File: src/rtl/answer_judge.sv
// Judges a player's three-digit answer: multiplies DIG1*DIG2*DIG3 with a
// sequential shift-add multiplier and compares the product with the BCD question.
module answer_judge #(
  parameter logic [3:0] INPUT_STATE = 4'b0100,
  parameter logic [1:0] RES_GOOD    = 2'b01,
  parameter logic [1:0] RES_OUCH    = 2'b10
) (
  input  logic        CLK,
  input  logic        RST,
  input  logic [3:0]  STATE,
  input  logic        QUE_OK,
  input  logic        START,
  input  logic        CLR,
  input  logic [11:0] QUESTION,
  input  logic [3:0]  DIG1,
  input  logic [3:0]  DIG2,
  input  logic [3:0]  DIG3,
  output logic        BUSY,
  output logic        DONE,
  output logic [1:0]  RESULT
);

  typedef enum logic [2:0] {IDLE, CONV, MULA, MULB, CMP} state_t;

  state_t      state;
  logic [11:0] que_reg;
  logic [3:0]  dig1_r;
  logic [3:0]  dig2_r;
  logic [3:0]  dig3_r;
  logic [9:0]  q_bin;
  logic        bad;
  logic [6:0]  prod_a;
  logic [9:0]  prod;
  logic [1:0]  bit_cnt;

  logic [9:0]  hun;
  logic [9:0]  ten;
  logic [9:0]  one;
  logic [9:0]  q_bin_next;
  logic        bad_next;
  logic [6:0]  add_a;
  logic [9:0]  add_b;

  assign hun = {6'b0, que_reg[11:8]};
  assign ten = {6'b0, que_reg[7:4]};
  assign one = {6'b0, que_reg[3:0]};

  // H*100 = H*64 + H*32 + H*4, T*10 = T*8 + T*2
  assign q_bin_next = (hun << 6) + (hun << 5) + (hun << 2) + (ten << 3) + (ten << 1) + one;

  assign bad_next = (que_reg[11:8] > 4'd9) || (que_reg[7:4] > 4'd9) || (que_reg[3:0] > 4'd9) ||
                    (dig1_r == 4'd0) || (dig1_r > 4'd9) ||
                    (dig2_r == 4'd0) || (dig2_r > 4'd9) ||
                    (dig3_r == 4'd0) || (dig3_r > 4'd9);

  assign add_a = dig2_r[bit_cnt] ? ({3'b0, dig1_r} << bit_cnt) : 7'd0;
  assign add_b = dig3_r[bit_cnt] ? ({3'b0, prod_a} << bit_cnt) : 10'd0;

  always_ff @(posedge CLK or negedge RST) begin
    if (!RST) begin
      state   <= IDLE;
      que_reg <= 12'd0;
      dig1_r  <= 4'd0;
      dig2_r  <= 4'd0;
      dig3_r  <= 4'd0;
      q_bin   <= 10'd0;
      bad     <= 1'b0;
      prod_a  <= 7'd0;
      prod    <= 10'd0;
      bit_cnt <= 2'd0;
      BUSY    <= 1'b0;
      DONE    <= 1'b0;
      RESULT  <= 2'b00;
    end else if (CLR) begin
      state   <= IDLE;
      bit_cnt <= 2'd0;
      BUSY    <= 1'b0;
      DONE    <= 1'b0;
      RESULT  <= 2'b00;
    end else begin
      DONE <= 1'b0;
      case (state)
        IDLE: begin
          if (START && (STATE == INPUT_STATE) && QUE_OK) begin
            que_reg <= QUESTION;
            dig1_r  <= DIG1;
            dig2_r  <= DIG2;
            dig3_r  <= DIG3;
            prod_a  <= 7'd0;
            prod    <= 10'd0;
            bit_cnt <= 2'd0;
            RESULT  <= 2'b00;
            BUSY    <= 1'b1;
            state   <= CONV;
          end
        end
        CONV: begin
          q_bin <= q_bin_next;
          bad   <= bad_next;
          state <= MULA;
        end
        // bit_cnt wraps from 3 back to 0, so MULB starts at multiplier bit 0
        MULA: begin
          prod_a  <= prod_a + add_a;
          bit_cnt <= bit_cnt + 2'd1;
          if (bit_cnt == 2'd3) state <= MULB;
        end
        MULB: begin
          prod    <= prod + add_b;
          bit_cnt <= bit_cnt + 2'd1;
          if (bit_cnt == 2'd3) state <= CMP;
        end
        CMP: begin
          RESULT <= (!bad && (prod == q_bin)) ? RES_GOOD : RES_OUCH;
          DONE   <= 1'b1;
          BUSY   <= 1'b0;
          state  <= IDLE;
        end
        default: state <= IDLE;
      endcase
    end
  end

endmodule
File: config.mk
export PLATFORM = ihp-sg13g2
export DESIGN_NAME = answer_judge
export DESIGN_NICKNAME = d
export VERILOG_FILES = /design/src/rtl/answer_judge.sv
export SDC_FILE = /design/constraint.sdc
export NUM_CORES = 1
export LEC_CHECK = 0
export BUFFER_PORTS_ARGS = -buffer_cell sg13g2_buf_2
export CORE_ASPECT_RATIO = 0.5
export CORE_MARGIN = 20
export CORE_UTILIZATION = 40
export CTS_CLUSTER_DIAMETER = 100
export CTS_CLUSTER_SIZE = 4
export DETAILED_ROUTE_END_ITERATION = 7
export GPL_TIMING_DRIVEN = 0
export SETUP_SLACK_MARGIN = 0.15
export SLEW_MARGIN = 20
export SYNTH_ARGS = -nofsm -noshare
export SYNTH_HDL_FRONTEND = slang
export SYNTH_SLANG_ARGS = --single-unit
File: constraint.sdc
create_clock -name CLK -period 2.5 [get_ports CLK]
set_input_delay 0 -clock CLK [delete_from_list [all_inputs] [get_ports CLK]]
set_output_delay 0 -clock CLK [all_outputs]
set_load 0.1 [all_outputs]
### Yosys cells after proc, flatten, opt, wreduce, memory -nomap -nowiden

Cells that the tools add are included.
Widths: inputs -> output; s select.

| storage, ports and cells | value |
|---|---|
| output and inout bits | 4 |
| word-level logic and storage cells | 96 |
| register bits | 61 |

| cells by class | value |
|---|---|
| add/sub/neg operators | 8 |
| equal/unequal tests | 11 |
| $lt $le $gt $ge | 7 |
| reduce and logical (&&, ||, !) cells | 28 |
| bitwise gates (word level) | 1 |
| multiplexer cells | 26 |
| shift operators | 2 |

Operator list:

| kind | count |
|---|---|
| $gt 4x4->1 const B | 6 |
| $mux 10 | 2 |
| $pmux 10 s2 | 1 |
| $mux 7 | 2 |
| $pmux 7 s2 | 1 |
| $logic_not 4->1 | 3 |
| $mux 3 | 4 |
| $pmux 3 s4 | 1 |
| $reduce_and 3->1 | 4 |
| $add 10x10->10 | 1 |
| $add 10x4->10 | 1 |
| $add 10x5->10 | 1 |
| $add 10x6->10 | 1 |
| $add 10x7->10 | 1 |
| $add 10x9->10 | 1 |
| $eq 10x10->1 | 1 |
| $shl 7x2->10 | 1 |
| $ne 3x3->1 const B | 3 |
| $logic_or 1x1->1 | 8 |
| $mux 2 | 4 |
| $pmux 2 s2 | 2 |
| $add 7x7->7 | 1 |
| $shl 4x2->7 | 1 |
| $eq 3x2->1 const B | 2 |
| other kinds (18) | 30 |

### Longest topological paths before layout

Gate-level depths: netlist of the first run.

| depth | value |
|---|---|
| depth in word-level cells | 9 |
| gate-level depth with buffers | 14 |
| gate-level depth less buffers | 11 |

### Least setup slack after synthesis of the first run

No wires, ideal clock.

| timing path | value |
|---|---|
| path type | register to register |
| start | register bit_cnt[0] |
| end | register prod[8] |
| path slack | 756 ps |
| arrival | 1621 ps |
| cell stages (with the launch flop) | 14 |
| setup time | 123 ps |
| clock period less this slack | 1744 ps |
| required time | 2377 ps |
| cells stage by stage | dfrbpq_1 > buf_8 > nand2b_2 > nor4_2 > a21o_1 > a21oi_1 > a221oi_1 > buf_2 > a22oi_1 > or3_1 > or2_1 > xnor2_1 > o21ai_1 > nor2b_1 |

| on the way | value |
|---|---|
| cells in the longest elaborated chain, start to end | 5 |
| elaborated cells on any way between the ends | 6 |
| those cells by class | add/sub: 1; shift: 1; mux: 4 |

RTL lines:

| item | RTL line | RTL |
|---|---|---|
| start: declaration | 34 | `logic [1:0] bit_cnt;` |
| start signal: assignment | 105 | `bit_cnt <= bit_cnt + 2'd1;` |
| start signal: assignment | 110 | `bit_cnt <= bit_cnt + 2'd1;` |
| $bmux 1 s2 | 57 | `assign add_b = dig3_r[bit_cnt] ? ({3'b0, prod_a} << bit_cnt) : 10'd0;` |
| $mux 1 (implied by the code) | 57 |  |
| $mux 10 (*) | 57 |  |
| $add 10x10->10 (*) | 109 | `prod <= prod + add_b;` |
| $pmux 10 s2 (*) | 82 | `case (state)` |
| end signal: assignment | 109 |  |
| end: declaration | 33 | `logic [9:0] prod;` |

Mark *: on every way between the ends. The rest lies on a longest branch, timed or not. The select of a mux whose other input is x is not followed.
A chain may end at the register's enable or synchronous reset.

### Final worst setup path of the first run

Same ends and word-level chain as after synthesis.

==> results of run 1 <==
==> path summary, 6_finish.rpt <==
path,depth (start not counted),slack [ns],start,to
max reg2reg,15,0.33,bit_cnt[0]$_DFFE_PN0P_,prod[8]$_DFFE_PN0P_
max in group asynchronous,3,2.06,RST,state[1]$_DFFE_PN0P_
min reg2reg,2,0.28,bad$_DFFE_PN0P_,bad$_DFFE_PN0P_
min,4,0.04,STATE[3],BUSY$_DFFE_PN0P_
min in group asynchronous,2,0.06,RST,que_reg[8]$_DFFE_PN0P_
max,15,0.33,bit_cnt[0]$_DFFE_PN0P_,prod[8]$_DFFE_PN0P_
==> stage by stage <==
stage	std cells	hold slack (ns)	power, mW	setup WS [ns]	cell area (sq um)
after CTS	669	0.0124	3.29	0.166	10300
after floorplan	557	0.0970	1.82	0.756	8540
after detailed placement	625	0.193	1.94	0.188	9100
final	669	0.0367	3.28	0.329	10300
after global placement	592	0.192	1.92	0.574	8860
after global routing	669	0.0403	3.39	0.160	10300
==> final cells by class <==
cell class | instances | area, sq um
sequential | 61 | 2990
clock buffer | 17 | 749
timing repair buffer | 92 | 953
inverter | 23 | 125
clock inverter | 3 | 16.3
buffer | 44 | 737
fill | 1140 | 10000
multi-input combinational | 429 | 4690
==> layer usage <==
layer,part of all wire,up-vias,track usage
Metal4,0.037,2,0
Metal3,0.45,107,0.107
Metal1,-,2206,-
Metal2,0.51,1949,0.163
Metal5,0.0021,-,0
==> worst max-delay path: stages, from the launching register on <==
cell,delay (ns)
dfrbpq_1,0.24
buf_8,0.11
buf_2,0.13
buf_4,0.13
buf_2,0.12
nor2b_2,0.16
a22oi_1,0.12
nor2b_2,0.12
nand2_2,0.11
nand3_1,0.07
a22oi_1,0.08
or3_1,0.19
or2_1,0.13
xnor2_1,0.12
o21ai_1,0.11
nor2b_1,0.11
==> power groups by stage <==
stage,Sequential [mW],Combinational (mW),Clock [mW]
3_5_place_dp,1.47,0.465,0
5_1_grt,1.47,0.536,1.38
6_report,1.46,0.490,1.33
4_1_cts,1.46,0.490,1.34
2_1_floorplan,1.46,0.359,0
3_3_place_gp,1.47,0.444,0
==> cells in the final DEF, fill, tap and decap left out, drive strengths merged, types with 22 or more instances in the layout <==
master,instances
inv,26
mux2,38
dfrbpq,61
xnor2,26
nand3,22
nand2,50
buf,129
dlygate4sd3,24
a21oi,36
o21ai,68
nor2,37
==> kinds of logic after synthesis <==
kind of cell | after synthesis
mux | 41
xor+xnor | 43
compound gates | 136
flops | 61
buf+inv | 67
simple gates | 209
==> repair_timing <==
action | CTS | global route
setup endpoints to repair | 0 | 3
endpoints found under the hold margin | 24 | 0
gates resized for setup | 0 | 3
hold buffers | 24 | 0
==> metrics.md, run 1 <==
| Metric | Value |
|---|---|
| Yosys top cell by area | dfrbpq_1 |
| H-tree Lvls | 4 |
| Seq/Total Area, Yosys | 0.350 |
| Critical Path Fanout Max | 8 |
| Req. time, crit path | 2.67 ns |
| Metal3 wire length | 7.51 mm |
| Vias in the first global route | 4252 |
| Netlist Area Pre-Place | 8540 sq um |
| CTS tree | done |
| Fmax | 461 MHz |
| CP Data Arrival Time | 2.34 ns |
| Die area | 35300 sq um |
| Cell Rows | 26 |
| Largest net degree at the start of global routing | 17 |
| Nets@finish | 701 |
| Post-DR vias/cell | 6.37 |
| Synth warn | 1 |
| Post-synthesis xor/xnor area fraction | 0.0731 |
| Clock tree sinks | 61 |
| Max-fanout violation count | 1 |
| Initial core utilization | 0.421 |
| Tmin final | 2.17 ns |
| Int Pwr | 2.64 mW |
| Metal4 wire length | 627 um |
| Mapped Avg Cell Area | 15.3 sq um |
| Most common cell in the netlist | o21ai_1 |
| 1st-pass router iterations | 4 |
| Finished Core Util | 0.506 |
| GRT Util Overall | 0.0656 |
| Final TNS setup | 0 ns |
| Failing checks | max-fanout violations |
| Share of layout cells above drive strength 1 | 0.148 |
| Clock latency at the later pin of the worst-skew pair | 0.30 ns |
| Peak supply drop | 2.99 mV |
| Antenna diode count | 0 |
| Compound-Gate Fraction of Synth Area | 0.160 |
| Final setup skew | 0.00786 ns |
| Largest cells by area after synthesis | dfrbpq_1, mux2_1, o21ai_1 |
| Syn Inst Count | 557 |
| Post-CTS setup buffers | 0 |
| Largest register FFs | 12 |
| Leakage | 706 nW |
| Initial antenna violation count | 0 |
| First-pass GRT wire length | 26.7 mm |
| Startpoint Class | flip-flop |
| N_taps | 0 |
| Mux cell area share after synthesis | 0.0943 |
| I/O Buffers | 35 |
| Final setup fails | 0 |
| Kind of end point of the critical path | flip-flop |
| Ys flop type | dfrbpq_1 |
| Sequential share of power | 0.446 |
| Iteration-0 DRC Markers | 251 |
| Residual DRC | 0 |
| ANT nets after route | 0 |
| Routed len/inst | 25.2 um |
| Metal2 wire length | 8.67 mm |
| Dpl hpwl | 13.0 mm |
| Core ar. | 20300 sq um |
| Commonest cells in the netlist | o21ai_1, dfrbpq_1, nand2_1, mux2_1, nor2_1 |
| Grt ovf | 0 |
| Final Hold Fails | 0 |
| Outcome | finished with violations |
| Slew HR | 0.807 |
| Hold Path Class | in -> reg |
| Vias post-DR | 4264 |
| Main combinational cell family by area after synthesis | simple AND/OR/NAND/NOR gates |
| Power Dens Cells | 320 nW/um^2 |
| Clock share of power | 0.405 |
| # IOs | 37 |
| Period utilization | 0.868 |
| Area grow syn2layout | 20.2% |
| Placer Congestion | 0.474 |
| Worst Tran Pin Value | 0.484 ns |
| Switching share of power | 0.196 |
| Simple-Gate Fraction of Synth Area | 0.221 |
| Yosys reg bits | 61 |
| Final Max Slew Viols | 0 |
| Psw | 0.643 mW |
| Synth top area share | 0.350 |
| Combinational Power Share | 0.150 |
| Unrepaired setup endpoints after global routing | no |
| WL final | 16.8 mm |
| Post-Syn Nets | 590 |
| Max clock buf depth | 2 |
| Worst-path clk slew | 0.03 ns |
| CTS buffer count | 17 |
| Die X | 247 um |
| DIE HEIGHT | 143 um |
| Crit Path Class | reg -> reg |
| Max Cap Viol | 0 |
| Clock root cell | buf_8 |
| Synth unique cells | 40 |
No activity file was read; power rests on OpenSTA's default activity.
==> run 2, diff against run 1 <==
--- a/config.mk
+++ b/config.mk
@@ -8,7 +8,7 @@
 export BUFFER_PORTS_ARGS = -buffer_cell sg13g2_buf_2
 export CORE_ASPECT_RATIO = 0.5
 export CORE_MARGIN = 20
-export CORE_UTILIZATION = 40
+export CORE_UTILIZATION = 33
 export CTS_CLUSTER_DIAMETER = 100
 export CTS_CLUSTER_SIZE = 4
 export DETAILED_ROUTE_END_ITERATION = 7
==> run 2 against run 1 <==
Against the previous run: the flow still finishes with violations (max-fanout violations); critical path depth shrank 1; cell count grew 0.30%; maximum frequency shrank 0.52%; utilization shrank 9.2 points; sequential share of layout area shrank 0.10 points; die area grew 16%; worst hold slack gained 0.0048 ns; clock power is essentially flat; global-route usage shrank 0.89 points; count of clock-buffer cells in the layout is the same; clock skew shrank 0.0034 ns.
==> metrics.md, run 2 (synthesized netlist as in run 1, its figures left out) <==
| Metric | Value |
|---|---|
| Initial antenna violation count | 0 |
| Final TNS setup | 0 ns |
| Sequential share of power | 0.445 |
| DIE HEIGHT | 154 um |
| Max-fanout violation count | 1 |
| Slew HR | 0.810 |
| CP Data Arrival Time | 2.35 ns |
| Max incr delay on CP | 0.28 ns |
| Critical path's slowest cell | xnor2_1 |
| Int Pwr | 2.64 mW |
| Commonest non-fill, non-tap cells in the layout | o21ai_1, dfrbpq_1, buf_1 |
| Failing checks | max-fanout violations |
| First-pass GRT wire length | 27.6 mm |
| Max Cap Viol | 0 |
| Clock tree sinks | 61 |
| I/O Buffers | 35 |
| Antenna diode count | 0 |
| WL final | 17.1 mm |
| Placer Congestion | 0.483 |
| Vias post-DR | 4278 |
| Largest register FFs | 12 |
| Dpl hpwl | 13.3 mm |
| Post-DP Area | 9100 sq um |
| Tmin final | 2.18 ns |
| Place WS | 0.173 ns |
| Clock latency at the later pin of the worst-skew pair | 0.29 ns |
| Switching share of power | 0.197 |
| Max clock buf depth | 2 |
| N_taps | 0 |
| Final WS setup | 0.318 ns |
| Clock share of power | 0.404 |
| CTS tree | done |
| Cell Rows | 29 |
| Final Power | 3.28 mW |
| Kind of end point of the critical path | flip-flop |
| Initial core utilization | 0.343 |
| Crit-path leading delay family | simple AND/OR/NAND/NOR gates |
| Worst path bufs/invs | 3 |
| Die area | 41100 sq um |
| Die X | 268 um |
| Largest net degree at the start of global routing | 17 |
| Power Dens Cells | 319 nW/um^2 |
| Grt ovf | 0 |
| Post-DR vias/cell | 6.38 |
| Final setup fails | 0 |
| Hold Path Class | in -> reg |
| Worst Tran Pin Value | 0.477 ns |
| GRT Util Overall | 0.0567 |
| CTS buffer count | 17 |
| Period utilization | 0.873 |
| ANT nets after route | 0 |
| 1st-pass router iterations | 4 |
| Req. time, crit path | 2.67 ns |
| Area grow syn2layout | 20.6% |
| Design Area, Final | 10300 sq um |
| Residual DRC | 0 |
| Leakage | 985 nW |
| Nets@finish | 703 |
| Core ar. | 24900 sq um |
| Startpoint Class | flip-flop |
| Unrepaired setup endpoints after global routing | no |
| Final Hold Fails | 0 |
| H-tree Lvls | 4 |
| Peak supply drop | 4.34 mV |
| Outcome | finished with violations |
| Critical Path Fanout Max | 8 |
| Crit Path Class | reg -> reg |
| # IOs | 37 |
| Fmax | 458 MHz |
| Iteration-0 DRC Markers | 246 |
| Share of layout cells above drive strength 1 | 0.149 |
| Most common cell after layout, fill and taps aside | o21ai_1 |
| CP cell instances | buf_16 -> buf_1 -> xnor2_1 -> xnor2_1 -> a21oi_2 -> o21ai_1 -> nor2b_1 -> a22oi_1 -> nand3b_1 -> o21ai_1 -> and2_2 -> buf_8 -> nand4_1 -> nand4_1 |
| Psw | 0.647 mW |
| Combinational Power Share | 0.152 |
| Final Max Slew Viols | 0 |
| Vias in the first global route | 4345 |
| Routed len/inst | 25.4 um |
| Clock root cell | buf_8 |
| Final setup skew | 0.00451 ns |
| Worst-path clk slew | 0.03 ns |
[run 2: changes by cell type in the layout (fill, tap and decap cells not counted), sizes merged]
cell         before  now
dlygate4sd3      24   26
[run 2: layout make-up]
type	count	area, sq um
fillers	1529	14600
multi-input cells	429	4700
flip-flops and latches	61	2990
repair buffers	94	985
clock buffers	17	749
plain buffers	44	737
inverters	23	125
clock inverters	3	16.3
[run 2: path summary, 6_finish.rpt]
check	endpoint	cells after the start	start	slack [ns]
min in group asynchronous	prod_a[4]$_DFFE_PN0P_	2	RST	0.27
max in group asynchronous	dig3_r[0]$_DFFE_PN0P_	6	RST	1.18
max	q_bin[9]$_DFFE_PN0P_	14	que_reg[10]$_DFFE_PN0P_	0.32
min reg2reg	bad$_DFFE_PN0P_	2	bad$_DFFE_PN0P_	0.29
max reg2reg	q_bin[9]$_DFFE_PN0P_	14	que_reg[10]$_DFFE_PN0P_	0.32
min	BUSY$_DFFE_PN0P_	4	STATE[0]	0.04
[run 2: timing repair]
action / 4_1_cts / 5_1_grt
cloned: 0 / 0
hold buffers: 26 / 0
endpoints found under the hold margin: 27 / 0
setup endpoints to repair: 1 / 2
pin swaps: 0 / 0
setup buffers: 0 / 0
gates resized for setup: 1 / 3
[run 2: metrics by stage]
step / hold WS [ns] / instances / util
finish: 0.0416 / 671 / 0.414
global route: 0.0393 / 671 / 0.414
CTS: 0.0167 / 671 / 0.413
detailed placement: 0.181 / 625 / 0.366
global placement: 0.194 / 592 / 0.356
floorplan: 0.0970 / 557 / -
[run 2: power by group through the flow]
| stage | Combinational [mW] | Clock (mW) | Sequential [mW] |
|---|---|---|---|
| 4_1_cts | 0.497 | 1.34 | 1.46 |
| 3_5_place_dp | 0.469 | 0 | 1.47 |
| 5_1_grt | 0.544 | 1.38 | 1.47 |
| 6_report | 0.499 | 1.33 | 1.46 |
| 3_3_place_gp | 0.446 | 0 | 1.47 |
| 2_1_floorplan | 0.359 | 0 | 1.46 |
[run 2: routing by layer]
layer / GRT usage / up-vias / routed length, um
Metal4: 0.00149 / 0 / 637
Metal2: 0.147 / 1949 / 9330
Metal5: 0 / - / 0
Metal3: 0.0858 / 115 / 7090
Metal1: - / 2214 / -
[run 2: worst register-to-register path, stage by stage (launching register included)]
cell and delay, ns:
dfrbpq_1 0.21, buf_16 0.09, buf_1 0.16, xnor2_1 0.13, xnor2_1 0.28, a21oi_2 0.14, o21ai_1 0.11, nor2b_1 0.13
a22oi_1 0.10, nand3b_1 0.19, o21ai_1 0.12, and2_2 0.13, buf_8 0.07, nand4_1 0.11, nand4_1 0.07
==> run 3, diff against run 2 <==
==> constraint.sdc (replaced) <==
create_clock -name CLK -period 2.3 [get_ports CLK]
set_input_delay 0 -clock CLK [delete_from_list [all_inputs] [get_ports CLK]]
set_output_delay 0 -clock CLK [all_outputs]
set_load 0.1 [all_outputs]
==> run 3 against run 2 <==
Against the previous run: the flow still finishes with violations (max-fanout violations); critical path depth unchanged; clock skew down 0.0017 ns; utilization is 0.36 points higher; cell count up 1.3%; highest routed layer is now Metal5.
==> metrics.md, run 3 (synthesized netlist as in run 1, its figures left out) <==
| Metric | Value |
|---|---|
| Worst Tran Pin Value | 0.492 ns |
| Metal4 wire length | 524 um |
| Psw | 0.704 mW |
| CTS tree | done |
| Critical Path Fanout Max | 8 |
| DIE HEIGHT | 154 um |
| Tmin final | 2.06 ns |
| Startpoint Class | flip-flop |
| Final setup fails | 0 |
| Crit Path Class | reg -> reg |
| Core ar. | 24900 sq um |
| H-tree Lvls | 4 |
| Share of layout cells above drive strength 1 | 0.157 |
| Clock root cell | buf_8 |
| Final WS setup | 0.243 ns |
| Hold Path Class | in -> reg |
| Req. time, crit path | 2.47 ns |
| Int Pwr | 2.87 mW |
| Grt ovf | 0 |
| GRT Util Overall | 0.0567 |
| N_taps | 0 |
| Worst-path clk slew | 0.03 ns |
| Max clock buf depth | 2 |
| Hold WS | 0.0443 ns |
| Kind of end point of the critical path | flip-flop |
| Cell Rows | 29 |
| Die X | 268 um |
| Nets@finish | 712 |
| Routed len/inst | 25.2 um |
| Place WS | -0.0272 ns |
| Metal2 wire length | 9.52 mm |
| Max Cap Viol | 0 |
| Iteration-0 DRC Markers | 235 |
| CTS buffer count | 17 |
| Post-DR vias/cell | 6.27 |
| Clock tree sinks | 61 |
| # IOs | 37 |
| CP Data Arrival Time | 2.23 ns |
| Fmax | 486 MHz |
| Peak supply drop | 4.70 mV |
| Initial antenna violation count | 0 |
| WL final | 17.1 mm |
| Reg2Reg Depth | 14 |
| Area grow syn2layout | 21.6% |
| Layout fillers | 1530 |
| Largest net degree at the start of global routing | 17 |
| Slew HR | 0.804 |
| Combinational Power Share | 0.153 |
| Vias post-DR | 4265 |
| Clock latency at the later pin of the worst-skew pair | 0.29 ns |
| 1st-pass router iterations | 4 |
| Failing checks | max-fanout violations |
| Final setup skew | 0.00283 ns |
| Vias in the first global route | 4345 |
| Die area | 41100 sq um |
| FF+latch area | 2990 sq um |
| Leakage | 980 nW |
| ANT nets after route | 0 |
| Clock share of power | 0.403 |
| Antenna diode count | 0 |
| CP startpoint | bit_cnt[0]$_DFFE_PN0P_ |
| Period utilization | 0.895 |
| Initial core utilization | 0.343 |
| Most common cell after layout, fill and taps aside | o21ai_1 |
| Final Max Slew Viols | 0 |
| I/O Buffers | 35 |
| Placer Congestion | 0.483 |
| Commonest non-fill, non-tap cells in the layout | o21ai_1, dfrbpq_1, buf_1 |
| Residual DRC | 0 |
| Multi-input gate area | 4700 sq um |
| Dpl hpwl | 13.3 mm |
| First-pass GRT wire length | 27.6 mm |
| Power Dens Cells | 344 nW/um^2 |
| Switching share of power | 0.197 |
| Unrepaired setup endpoints after global routing | no |
| Outcome | finished with violations |
| Max-fanout violation count | 1 |
| Sequential share of power | 0.444 |
| Hold depth | 4 |
| Largest register FFs | 12 |
| Metal3 wire length | 7.07 mm |
| Worst reg2reg path startpoint | bit_cnt[0]$_DFFE_PN0P_ |
| HP Start | STATE[0] |
| Final Hold Fails | 0 |
[run 3: changes by cell type in the layout (fill, tap and decap cells not counted)]
cell      before  now
dfrbpq_1      61   59
buf_2         42   44
nand2_2        5    6
nand2_1       45   44
dfrbpq_2       0    2
buf_1         50   55
buf_4          3    5
[run 3: timing repair]
| item | 4_1_cts | 5_1_grt |
|---|---|---|
| hold buffers | 26 | 0 |
| endpoints found under the setup margin | 4 | 6 |
| endpoints found under the hold margin | 27 | 0 |
| gates resized for setup | 5 | 7 |
| setup buffers | 0 | 9 |
| pin swaps | 0 | 7 |
[run 3: layer usage]
metal	vias to the layer above	global-route usage	part of all wire
Metal5	-	0	0.0018
Metal1	2229	-	-
Metal3	99	0.0858	0.41
Metal4	3	0.00149	0.031
Metal2	1934	0.147	0.56
[run 3: cell type report]
type	count	area share
clock inverter	3	0.00157
multi-input combinational	429	0.452
inverter	23	0.0121
buffer	44	0.0709
clock buffer	17	0.0721
timing repair buffer	103	0.103
sequential	61	0.288
[run 3: power by group through the flow]
stage               sequential [mW]  clock [mW]  combinational [mW]
floorplan                      1.59           0               0.390
global placement               1.60           0               0.484
detailed placement             1.60           0               0.510
CTS                            1.59        1.46               0.541
global route                   1.59        1.50               0.598
finish                         1.59        1.44               0.548
[run 3: worst max-delay path, cell delays in order (launching register included)]
cell and delay (ns):
dfrbpq_2 0.21, buf_8 0.09, buf_4 0.09, nand2b_2 0.14
nor4_2 0.17, a221oi_1 0.10, nand2b_1 0.12, a221oi_1 0.15
buf_2 0.13, a22oi_1 0.08, or3_1 0.20, or2_1 0.13
xnor2_1 0.11, o21ai_1 0.11, nor2b_1 0.11
[run 3: per-stage QoR]
step | instance area, sq um | cells | util | TNS, ns | power (mW)
after global placement | 8860 | 592 | 0.356 | 0 | 2.08
after global routing | 10400 | 680 | 0.417 | 0 | 3.69
final | 10400 | 680 | 0.417 | 0 | 3.58
after floorplan | 8540 | 557 | - | 0 | 1.98
after CTS | 10300 | 671 | 0.414 | 0 | 3.59
after detailed placement | 9100 | 625 | 0.366 | -0.0445 | 2.11
[run 3: path summary, 6_finish.rpt]
| check | endpoint | slack, ns |
|---|---|---|
| worst min-delay path | BUSY$_DFFE_PN0P_ | 0.04 |
| max in group asynchronous | dig3_r[0]$_DFFE_PN0P_ | 0.98 |
| worst min register to register | bad$_DFFE_PN0P_ | 0.29 |
| min in group asynchronous | prod_a[4]$_DFFE_PN0P_ | 0.27 |
| worst max-delay path | prod[8]$_DFFE_PN0P_ | 0.24 |
| worst max register to register | prod[8]$_DFFE_PN0P_ | 0.24 |
